===== config.mk =====
export PLATFORM = ihp-sg13g2
export DESIGN_NAME = exec_controller
export DESIGN_NICKNAME = d
export VERILOG_FILES = /design/src/rtl/td4_pkg.sv /design/src/rtl/debouncer.sv /design/src/rtl/exec_controller.sv
export SDC_FILE = /design/constraint.sdc
export NUM_CORES = 1
export LEC_CHECK = 0
export BUFFER_PORTS_ARGS = -buffer_cell sg13g2_buf_2
export CORE_UTILIZATION = 40
export CTS_BUF_LIST = sg13g2_buf_16
export CTS_CLUSTER_DIAMETER = 200
export DETAILED_ROUTE_END_ITERATION = 16
export HOLD_SLACK_MARGIN = 0.12
export PLACE_DENSITY = 0.63
export SLEW_MARGIN = 20
export SYNTH_ARGS = -nofsm -noshare
export SYNTH_HDL_FRONTEND = slang
export SYNTH_SLANG_ARGS = --single-unit

===== constraint.sdc =====
create_clock -name clock -period 3.1 [get_ports clock]
set_input_delay 0.775 -clock clock [delete_from_list [all_inputs] [get_ports clock]]
set_output_delay 0.775 -clock clock [all_outputs]
set_load 0.05 [all_outputs]

===== src/rtl/td4_pkg.sv =====
// td4_pkg: definitions shared across the TD4 mother-board logic.
//   ADDR_W        : width of the CPU fetch address bus and of the breakpoint address
//   exec_state_t  : execution-controller state, encoded for direct display on LEDs
//   is_halted()   : true for the states in which the CPU is not progressing
package td4_pkg;

  localparam int ADDR_W = 4;

  typedef enum logic [1:0] {
    ST_IDLE  = 2'b00,
    ST_RUN   = 2'b01,
    ST_STEP  = 2'b10,
    ST_BREAK = 2'b11
  } exec_state_t;

  function automatic logic is_halted(input exec_state_t s);
    return (s == ST_IDLE) || (s == ST_BREAK);
  endfunction

endpackage


===== src/rtl/debouncer.sv =====
// debouncer: conditions a raw, bouncy, asynchronous push button.
//   A 2-flop synchronizer feeds a stability counter. The accepted level only
//   changes after the synchronized input has disagreed with it for
//   DEBOUNCE_CYCLES consecutive cycles; any agreeing cycle restarts the count.
//   A one-cycle registered pulse marks each accepted rising edge.
// Ports:
//   clock  in  system clock
//   reset  in  asynchronous active-high reset
//   btn    in  raw button, asynchronous to clock
//   pulse  out one-cycle strobe on an accepted press
module debouncer #(
  parameter int DEBOUNCE_CYCLES = 120_000
) (
  input  logic clock,
  input  logic reset,
  input  logic btn,
  output logic pulse
);

  // Counter only needs to reach DEBOUNCE_CYCLES-1; keep at least one bit.
  localparam int CNT_W = (DEBOUNCE_CYCLES > 1) ? $clog2(DEBOUNCE_CYCLES) : 1;
  localparam logic [CNT_W-1:0] CNT_LAST = CNT_W'(DEBOUNCE_CYCLES - 1);

  logic             meta_q;
  logic             sync_q;
  logic [CNT_W-1:0] cnt_q;
  logic [CNT_W-1:0] cnt_d;
  logic             level_q;
  logic             level_d;
  logic             level_dly_q;
  logic             pulse_q;

  always_comb begin
    cnt_d   = '0;
    level_d = level_q;
    if (sync_q != level_q) begin
      // The mismatch that completes the run is itself the accepting cycle.
      if (cnt_q == CNT_LAST) begin
        level_d = sync_q;
      end else begin
        cnt_d = cnt_q + 1'b1;
      end
    end
  end

  always_ff @(posedge clock or posedge reset) begin
    if (reset) begin
      meta_q      <= 1'b0;
      sync_q      <= 1'b0;
      cnt_q       <= '0;
      level_q     <= 1'b0;
      level_dly_q <= 1'b0;
      pulse_q     <= 1'b0;
    end else begin
      meta_q      <= btn;
      sync_q      <= meta_q;
      cnt_q       <= cnt_d;
      level_q     <= level_d;
      level_dly_q <= level_q;
      // Edge detect one cycle after acceptance keeps the pulse fully registered.
      pulse_q     <= level_q & ~level_dly_q;
    end
  end

  assign pulse = pulse_q;

endmodule


===== src/rtl/exec_controller.sv =====
// exec_controller: sequences the TD4 CPU by issuing a one-cycle cpu_enable
// strobe that gates every CPU register update.
//   IDLE  : waiting; run switch starts RUN, a button press issues one STEP.
//   RUN   : one strobe every DIV_COUNT clocks, unless the fetch address hits
//           the enabled breakpoint, in which case the controller enters BREAK.
//   STEP  : the single strobe cycle of a manual step; always returns to IDLE.
//   BREAK : parked at the breakpoint; step executes one instruction, dropping
//           the run switch returns to IDLE.
// Ports:
//   clock       in  system clock (only clock)
//   reset       in  asynchronous active-high reset
//   run_req     in  run switch level, asynchronous
//   step_btn    in  raw step push button, asynchronous and bouncy
//   bp_enable   in  breakpoint enable
//   bp_address  in  breakpoint address [ADDR_W]
//   address     in  current CPU fetch address [ADDR_W]
//   cpu_enable  out one-cycle instruction commit strobe
//   state       out current state encoding [2]
//   halted      out high in IDLE and BREAK
//   bp_hit      out high in BREAK
module exec_controller
  import td4_pkg::*;
#(
  parameter int DIV_COUNT       = 12_000_000,
  parameter int DEBOUNCE_CYCLES = 120_000
) (
  input  logic              clock,
  input  logic              reset,
  input  logic              run_req,
  input  logic              step_btn,
  input  logic              bp_enable,
  input  logic [ADDR_W-1:0] bp_address,
  input  logic [ADDR_W-1:0] address,
  output logic              cpu_enable,
  output logic [1:0]        state,
  output logic              halted,
  output logic              bp_hit
);

  localparam int DIV_W = $clog2(DIV_COUNT);
  localparam logic [DIV_W-1:0] DIV_LAST = DIV_W'(DIV_COUNT - 1);

  // Run switch synchronizer
  logic run_meta_q;
  logic run_sync_q;

  // Debounced step button edge
  logic step_pulse;

  // Controller state
  exec_state_t      state_q;
  exec_state_t      state_d;
  logic [DIV_W-1:0] div_q;
  logic [DIV_W-1:0] div_d;
  logic             bp_skip_q;
  logic             bp_skip_d;
  logic             cpu_enable_q;
  logic             cpu_enable_d;
  logic             halted_q;
  logic             bp_hit_q;
  logic             bp_match;

  debouncer #(
    .DEBOUNCE_CYCLES(DEBOUNCE_CYCLES)
  ) u_step_debounce (
    .clock (clock),
    .reset (reset),
    .btn   (step_btn),
    .pulse (step_pulse)
  );

  // Address only changes after a strobe, so it is settled by terminal count.
  assign bp_match = bp_enable && (address == bp_address);

  always_comb begin
    state_d      = state_q;
    div_d        = div_q;
    bp_skip_d    = bp_skip_q;
    cpu_enable_d = 1'b0;

    case (state_q)
      ST_IDLE: begin
        div_d = '0;
        // Run has priority; a coincident button press is dropped.
        if (run_sync_q) begin
          state_d = ST_RUN;
        end else if (step_pulse) begin
          state_d      = ST_STEP;
          cpu_enable_d = 1'b1;
        end
      end

      ST_STEP: begin
        state_d = ST_IDLE;
      end

      ST_RUN: begin
        if (!run_sync_q) begin
          state_d = ST_IDLE;
          div_d   = '0;
        end else if (div_q == DIV_LAST) begin
          div_d = '0;
          // bp_skip lets the instruction we last broke on run once.
          if (bp_match && !bp_skip_q) begin
            state_d   = ST_BREAK;
            bp_skip_d = 1'b1;
          end else begin
            cpu_enable_d = 1'b1;
          end
        end else begin
          div_d = div_q + 1'b1;
        end
      end

      ST_BREAK: begin
        if (!run_sync_q) begin
          state_d = ST_IDLE;
        end else if (step_pulse) begin
          state_d      = ST_STEP;
          cpu_enable_d = 1'b1;
        end
      end

      default: begin
        state_d = ST_IDLE;
        div_d   = '0;
      end
    endcase

    // Any executed instruction consumes the skip.
    if (cpu_enable_d) begin
      bp_skip_d = 1'b0;
    end
  end

  always_ff @(posedge clock or posedge reset) begin
    if (reset) begin
      run_meta_q   <= 1'b0;
      run_sync_q   <= 1'b0;
      state_q      <= ST_IDLE;
      div_q        <= '0;
      bp_skip_q    <= 1'b0;
      cpu_enable_q <= 1'b0;
      halted_q     <= 1'b1;
      bp_hit_q     <= 1'b0;
    end else begin
      run_meta_q   <= run_req;
      run_sync_q   <= run_meta_q;
      state_q      <= state_d;
      div_q        <= div_d;
      bp_skip_q    <= bp_skip_d;
      cpu_enable_q <= cpu_enable_d;
      halted_q     <= is_halted(state_d);
      bp_hit_q     <= (state_d == ST_BREAK);
    end
  end

  assign cpu_enable = cpu_enable_q;
  assign state      = state_q;
  assign halted     = halted_q;
  assign bp_hit     = bp_hit_q;

endmodule


==> results.cfg, run 1 <==
[run_status]
outcome = completed

[timing]
fin_tns_setup_ps = 0
hold_viol_final = 0
tightestPinTransition_ps = 392
drv_fanout = 0
slew_viol_final = 0
finClkSkew_ps = 2.79
finalSetupViolCount = 0
slew_headroom_pct = 84.4
fmax_mhz = 641
post-route-period-util_pct = 50.3
grt_setup_unrepaired = no
hold_ws_ps = 191
period_minus_slack_ps = 1560

[logic_synthesis]
synth_top_area_share_pct = 52.0
netlist_area_um2 = 5090
yosys.area.top_type = dfrbpq_1
ys_warn_count = 1
synthTopCellsByArea = dfrbpq_1 (52%), nor2_1 (5.1%), o21ai_1 (4.8%)
synth_nets = 324
seq_area_frac_synth_pct = 52.0
avgSynthCellArea_um2 = 16.4
synth_most_common_cell = dfrbpq_1
synth_ff_type = dfrbpq_1
ys_seq_elements = 54
synth.distinct_cells = 30
netlist_top_cells_count = dfrbpq_1 (54), nor2_1 (36), o21ai_1 (27)
netlist_instances = 311

[layout]
layout-drive-gt1-share_pct = 9.25
syn_to_final_growth_pct = 12.2
fin_cells = 346
antenna_cells = 0
fin_nets = 359
fin_util_pct = 46.4

[clocking]
clockBufferDepth = 2
postCtsHoldBufs = 0
clkSlewWorstSetupHoldPaths_ps = 20
clkLatencyLatePin_ps = 160
cts_buffers = 9
root_buffer = buf_16
cts_num_sinks = 54
h-tree-depth = 3
cts_setup_buffers = 0
cts_tree = done
ctsResizeCount = 0

[floorplan]
die_h_um = 148
start_util_pct = 41.3
die_area_um2 = 21800
io_pins = 18
rows = 29
die_w_um = 148
core_um2 = 12300
nWellTaps = 0

[power]
ir_drop_mv = 4.08
power.density_nw_per_um2 = 285
leakage_nw = 441

[grt]
grt_max_degree = 9
grt_pass1_wl_mm = 13.1
antenna_found_initial = 0
grt_use_total_pct = 5.23
grt_pass1_vias = 2256
grt-ovfl-total = 0

[place]
gp_congestion = 0.448
numPortBuffers = 17
dp_hpwl_mm = 5.84
post-place-cells = 335

[setup_path]
critPathLaunchType = flip-flop
crit_start = u_step_debounce.cnt_q[0]
reg2reg_slack_ps = 1540
worstPathMaxFanout = 7
crit_arrival_ps = 1600
crit_required_ps = 3140
rr_startpoint = u_step_debounce.cnt_q[0]
worst_r2r_endpoint = u_step_debounce.cnt_q[12]
end_kind = flip-flop
critPathKind = flip-flop to flip-flop
endpoint = u_step_debounce.cnt_q[12]
rr_worst_depth = 5

[route]
ant_nets = 0
wire_per_inst_um = 22.8
route.detailed.drc = 0
totalWireLength_mm = 7.87
avgViaCountPerCell = 6.53
vias = 2259
drt_iter0_markers = 124
first_pass_iters = 4

[hold_path]
hp-class = flip-flop to flip-flop
hold_depth = 0

[flow_run]
drv_cap = 0
[cell families after synthesis]
group	Yosys count	share of synthesized area, %
AND/OR/NAND/NOR	146	25.9
AO/OA/AOI/OAI	58	11.6
flip-flops	54	52.0
buffers and inverters	29	3.46
XOR/XNOR	21	5.99
multiplexers	3	1.07
[layout by cell type, fill, tap and decap left out, drive strengths merged, types with 2 or more instances in the layout]
cell type / netlist / layout
or2: 2 / 2
nand2b: 2 / 2
nor2b: 5 / 5
and4: 3 / 3
nand3: 20 / 20
nand2: 27 / 27
a22oi: 10 / 10
buf: 9 / 42
inv: 20 / 22
nor2: 37 / 37
nor4: 10 / 10
xnor2: 9 / 9
nand4: 13 / 13
and2: 5 / 5
o21ai: 27 / 27
dfrbpq: 54 / 54
a21oi: 9 / 9
mux2: 3 / 3
a21o: 12 / 12
nor3: 19 / 19
xor2: 12 / 12
[per-layer routing]
layer   up-vias  track usage, %  wire length [µm]
Metal3       45            8.88              3540
Metal4        3               0               271
Metal5        -               0                34
Metal2     1007            12.4              4020
Metal1     1204               -                 -
[registers in the layout, indices dropped and copies added, names as in the netlist]
| name | flops |
|---|---|
| u_step_debounce.meta_q | 1 |
| div_q | 24 |
| u_step_debounce.level_dly_q | 1 |
| state | 2 |
| u_step_debounce.pulse | 1 |
| run_meta_q | 1 |
| bp_skip_q | 1 |
| u_step_debounce.level_q | 1 |
| run_sync_q | 1 |
| bp_hit | 1 |
| u_step_debounce.sync_q | 1 |
| u_step_debounce.cnt_q | 17 |
| halted | 1 |
| cpu_enable | 1 |
[worst min path at each step]
stage / start / endpoint / slack (ps)
3_5_place_dp: u_step_debounce.meta_q / u_step_debounce.sync_q / 190
3_3_place_gp: u_step_debounce.meta_q / u_step_debounce.sync_q / 190
4_1_cts: u_step_debounce.meta_q / u_step_debounce.sync_q / 190
6_report: u_step_debounce.meta_q / u_step_debounce.sync_q / 190
5_1_grt: u_step_debounce.meta_q / u_step_debounce.sync_q / 200
2_1_floorplan: run_meta_q / run_sync_q / 180
[power breakdown]
part	internal [mW]	switching (mW)	total, mW
Combinational	0.0171	0.0278	0.0450
Clock	0.424	0.194	0.618
Sequential	0.956	0.00932	0.966
Total	1.40	0.231	1.63
[cell type report]
| cell class | instances | area, µm² |
|---|---|---|
| clock buffer | 9 | 408 |
| clock inverter | 2 | 10.9 |
| fill | 722 | 6600 |
| inverter | 20 | 109 |
| multi-input combinational | 228 | 2260 |
| sequential | 54 | 2650 |
| timing repair buffer | 33 | 270 |
[stage by stage]
step	cell area, µm²	setup slack (ps)	power [mW]
after floorplan	5090	1170	1.00
after global placement	5290	1440	1.02
after detailed placement	5290	1410	1.02
after CTS	5710	1530	1.64
final	5710	1540	1.63
after global routing	5710	1380	1.67
[worst max-delay path, stage by stage, from the launching register on]
cell	delay, ps
dfrbpq_1	230
nand4_1	360
nor3_1	300
nand4_1	250
nand2_1	200
nor2_1	90
Note: power is estimated with default switching activity, not from simulation.
==> run 2: changes to the inputs <==
PLACE_DENSITY = 0.65   (was 0.63)
clock period = 1.33 ns   (was 3.1 ns; I/O delays follow)
==> results.cfg, run 2 (synthesis gave the netlist of run 1 again) <==
[floorplan]
rows = 29
die_w_um = 148
io_pins = 18
die_h_um = 148
core_um2 = 12300
nWellTaps = 0
die_area_um2 = 21800
start_util_pct = 41.3

[timing]
fin_tns_setup_ps = 0
slew_headroom_pct = 87.4
setup_ws_ps = 105
grt_setup_unrepaired = no
post-route-period-util_pct = 92.1
hold_viol_final = 0
drv_fanout = 0
period_minus_slack_ps = 1230
finClkSkew_ps = 9.30
hold_ws_ps = 191
tightestPinTransition_ps = 316
slew_viol_final = 0
finalSetupViolCount = 0
fmax_mhz = 816

[clocking]
cts_tree = done
cts_num_sinks = 54
clockBufferDepth = 2
postCtsHoldBufs = 0
clkLatencyLatePin_ps = 170
cts_buffers = 9
root_buffer = buf_16
clkSlewWorstSetupHoldPaths_ps = 20
h-tree-depth = 3

[hold_path]
hold_depth = 0
hp-class = flip-flop to flip-flop

[layout]
fin_cells = 374
final_cell_mix = dfrbpq_1 (54), buf_1 (37), nor2_1 (36)
top_register = div_q
largest_register_ff_count = 24
syn_to_final_growth_pct = 16.9
multi_input_area_um2 = 2270
fin_nets = 387
layout-drive-gt1-share_pct = 11.0
antenna_cells = 0
fill_cells = 719
regArea_um2 = 2650
final_common_cell = dfrbpq_1

[setup_path]
cp.depth = 5
worstPathMaxFanout = 6
path_delay_family = simple AND/OR/NAND/NOR gates
worstPathCellList = nor4_1 > and4_1 > nand4_1 > mux2_1 > and2_1
critPathSlowestCell = and4_1
critPathLaunchType = flip-flop
crit_arrival_ps = 1270
worst_r2r_endpoint = bp_skip_q
crit_start = div_q[14]
crit_required_ps = 1380
rr_worst_depth = 5
end_kind = flip-flop
reg2reg_slack_ps = 100
crit_path_max_incr_delay_ps = 240
cp.buffers_inverters = 0
critPathKind = flip-flop to flip-flop
rr_startpoint = div_q[14]
endpoint = bp_skip_q

[grt]
grt_use_total_pct = 5.55
antenna_found_initial = 0
grt_max_degree = 9
grt-ovfl-total = 0
grt_pass1_vias = 2349
grt_pass1_wl_mm = 14.0

[power]
ir_drop_mv = 6.17
leakage_nw = 427
power_mw = 3.81
power.density_nw_per_um2 = 641

[place]
dp_hpwl_mm = 6.39
numPortBuffers = 17
post-place-cells = 361
preCtsSetupSlack_ps = 65.4
gp_congestion = 0.468

[flow_run]
drv_cap = 0

[route]
metal2Wirelength_mm = 4.73
vias = 2405
route.metal4.wl_um = 203
first_pass_iters = 4
route.metal3.wl_mm = 3.53
totalWireLength_mm = 8.49
ant_nets = 0
route.detailed.drc = 0
avgViaCountPerCell = 6.43
wire_per_inst_um = 22.7
drt_iter0_markers = 167

[run_status]
outcome = completed
run 2: cell types whose count changed in the layout (fill, tap and decap cells not counted):
cell     delta
buf_2       +4
inv_1       -1
nand2_2     +1
buf_4       +3
inv_2       +1
nand2_1     -1
buf_1      +21
run 2: worst reg2reg max path, delay by kind of cell (launching register included):
family           cells  stage delay [ps]
flip-flops           1              210
multiplexers         1              180
AND/OR/NAND/NOR      4              720
run 2: layout make-up:
cell class	count	area share [%]
Inverter	20	1.86
Timing Repair Buffer	61	8.45
Clock inverter	2	0.183
Sequential cell	54	44.5
Multi-Input combinational cell	228	38.1
Clock buffer	9	6.87
run 2: timing repair:
item                                   4_1_cts  5_1_grt
setup endpoints to repair                    0       22
endpoints found under the hold margin        0        0
resized for setup                            0        1
setup buffers                                0        2
run 2: through the flow:
stage	cell area (µm²)	utilization, %
after floorplan	5090	-
after global placement	5490	44.6
after detailed placement	5490	44.6
after CTS	5910	48.0
after global routing	5950	48.3
final	5950	48.3
run 2: worst min path at each step:
stage / endpoint / slack [ps] / from
after floorplan: run_sync_q / 180 / run_meta_q
after global placement: run_sync_q / 180 / run_meta_q
after detailed placement: u_step_debounce.sync_q / 190 / u_step_debounce.meta_q
after CTS: run_sync_q / 190 / run_meta_q
after global routing: run_sync_q / 190 / run_meta_q
final: run_sync_q / 190 / run_meta_q
run 2: where the power goes:
| part | internal (mW) | switching [mW] | total (mW) |
|---|---|---|---|
| Sequential | 2.23 | 0.0132 | 2.24 |
| Combinational | 0.0493 | 0.0807 | 0.130 |
| Clock | 0.987 | 0.450 | 1.44 |
run 2: per-layer routing:
metal / up-vias / track usage [%] / part of all wire (%)
Metal2: 1081 / 14.6 / 56
Metal3: 59 / 8.32 / 42
Metal5: - / 0 / 0.31
Metal1: 1263 / - / -
Metal4: 2 / 0 / 2.4
==> run 3: changes to the inputs <==
RECOVER_POWER = 25   (was unset)
==> results.cfg, run 3 (synthesis gave the netlist of run 1 again) <==
[floorplan]
core_um2 = 12300
nWellTaps = 0
die_h_um = 148
rows = 29
die_w_um = 148
die_area_um2 = 21800
start_util_pct = 41.3
io_pins = 18

[setup_path]
crit_required_ps = 1380
critPathSlowestCell = dfrbpq_1
critPathLaunchType = flip-flop
worstPathMaxFanout = 7
critPathKind = flip-flop to flip-flop
end_kind = flip-flop
worstPathCellList = nand4_1 > buf_1 > nor3_1 > nand4_1 > buf_1 > mux2_1
crit_arrival_ps = 1280
crit_path_max_incr_delay_ps = 220

[timing]
post-route-period-util_pct = 92.8
fin_tns_setup_ps = 0
period_minus_slack_ps = 1230
fmax_mhz = 810
finalSetupViolCount = 0
finClkSkew_ps = 9.08
slew_viol_final = 0
setup_ws_ps = 95.4
drv_fanout = 0
slew_headroom_pct = 86.8
tightestPinTransition_ps = 331
hold_viol_final = 0
grt_setup_unrepaired = no

[clocking]
cts_num_sinks = 54
cts_buffers = 9
postCtsHoldBufs = 0
cts_tree = done
clkSlewWorstSetupHoldPaths_ps = 20
clkLatencyLatePin_ps = 170
clockBufferDepth = 2
h-tree-depth = 3
root_buffer = buf_16

[grt]
grt_pass1_wl_mm = 14.0
grt-ovfl-total = 0
grt_max_degree = 9
grt_pass1_vias = 2349
grt_use_total_pct = 5.55
antenna_found_initial = 0

[power]
swShare_pct = 14.2
ir_drop_mv = 6.17
p_comb_share_pct = 3.4
leakage_nw = 427
netSwitchingPower_mw = 0.542
internal_power_mw = 3.26
clkPwrFrac_pct = 37.7
seq_power_share_pct = 58.9
power_mw = 3.81
power.density_nw_per_um2 = 641

[layout]
syn_to_final_growth_pct = 16.7
final_cell_mix = dfrbpq_1 (54), buf_1 (39), nor2_1 (36)
fin_util_pct = 48.2
final_common_cell = dfrbpq_1
top_register = div_q
layout-drive-gt1-share_pct = 10.2
largest_register_ff_count = 24
antenna_cells = 0
fin_nets = 387

[run_status]
outcome = completed

[route]
avgViaCountPerCell = 6.45
vias = 2412
route.detailed.drc = 0
wire_per_inst_um = 22.7
ant_nets = 0
totalWireLength_mm = 8.47
first_pass_iters = 4
drt_iter0_markers = 165

[hold_path]
hp-class = flip-flop to flip-flop

[flow_run]
drv_cap = 0

[place]
preCtsSetupSlack_ps = 65.4
gp_congestion = 0.468
numPortBuffers = 17
dp_hpwl_mm = 6.39
==> run 3: changes by cell type in the layout (fill, tap and decap cells not counted) <==
cell	change
inv_1	+1
buf_1	+2
buf_4	-1
buf_2	-1
inv_2	-1
==> run 3: path summary, 6_finish.rpt <==
check,start,endpoint,slack (ps),cells past startpoint
setup / recovery,u_step_debounce.cnt_q[0],u_step_debounce.level_q,100,6
hold / removal,run_meta_q,run_sync_q,190,0
setup reg to reg,u_step_debounce.cnt_q[0],u_step_debounce.level_q,100,6
hold reg to reg,run_meta_q,run_sync_q,190,0
max in group asynchronous,reset,div_q[8],380,4
min in group asynchronous,reset,u_step_debounce.cnt_q[1],520,2
==> run 3: worst max-delay path: cells and delay by family, from the launching register on <==
kind	cells	cell delay, ps
AND/OR/NAND/NOR	3	490
flip-flops	1	220
multiplexers	1	130
buffers and inverters	2	280
==> run 3: through the flow <==
stage	instances	instance area [µm²]	hold WS, ps
after global routing	374	5930	193
final	374	5930	191
after CTS	372	5910	193
after global placement	361	5490	184
after floorplan	311	5090	184
after detailed placement	361	5490	189
==> run 3: power by group through the flow <==
stage                     sequential, mW  combinational, mW  clock (mW)
final                               2.24              0.128        1.44
after global routing                2.24              0.142        1.52
after CTS                           2.24              0.131        1.46
after detailed placement            2.26              0.129           0
after global placement              2.26              0.125           0
after floorplan                     2.26             0.0675           0
==> run 3: metal layers <==
layer | part of all wire (%) | vias to the layer above | global-route usage (%) | wire length, µm
Metal1 | - | 1264 | - | -
Metal2 | 55 | 1069 | 14.6 | 4630
Metal3 | 41 | 77 | 8.32 | 3500
Metal4 | 3.7 | 2 | 0 | 315
Metal5 | 0.31 | - | 0 | 26
==> run 3: cell type report <==
cell class              instances  area (µm²)
repair buffers                 61         494
clock inverters                 2        10.9
clock buffers                   9         408
fillers                       720        6380
flip-flops and latches         54        2650
inverters                      20         109
multi-input cells             228        2270
==> run 3: timing repair <==
item                                    in CTS  in global routing
gates resized for setup                      0                  1
endpoints found under the setup margin       0                 22
setup buffers                                0                  2
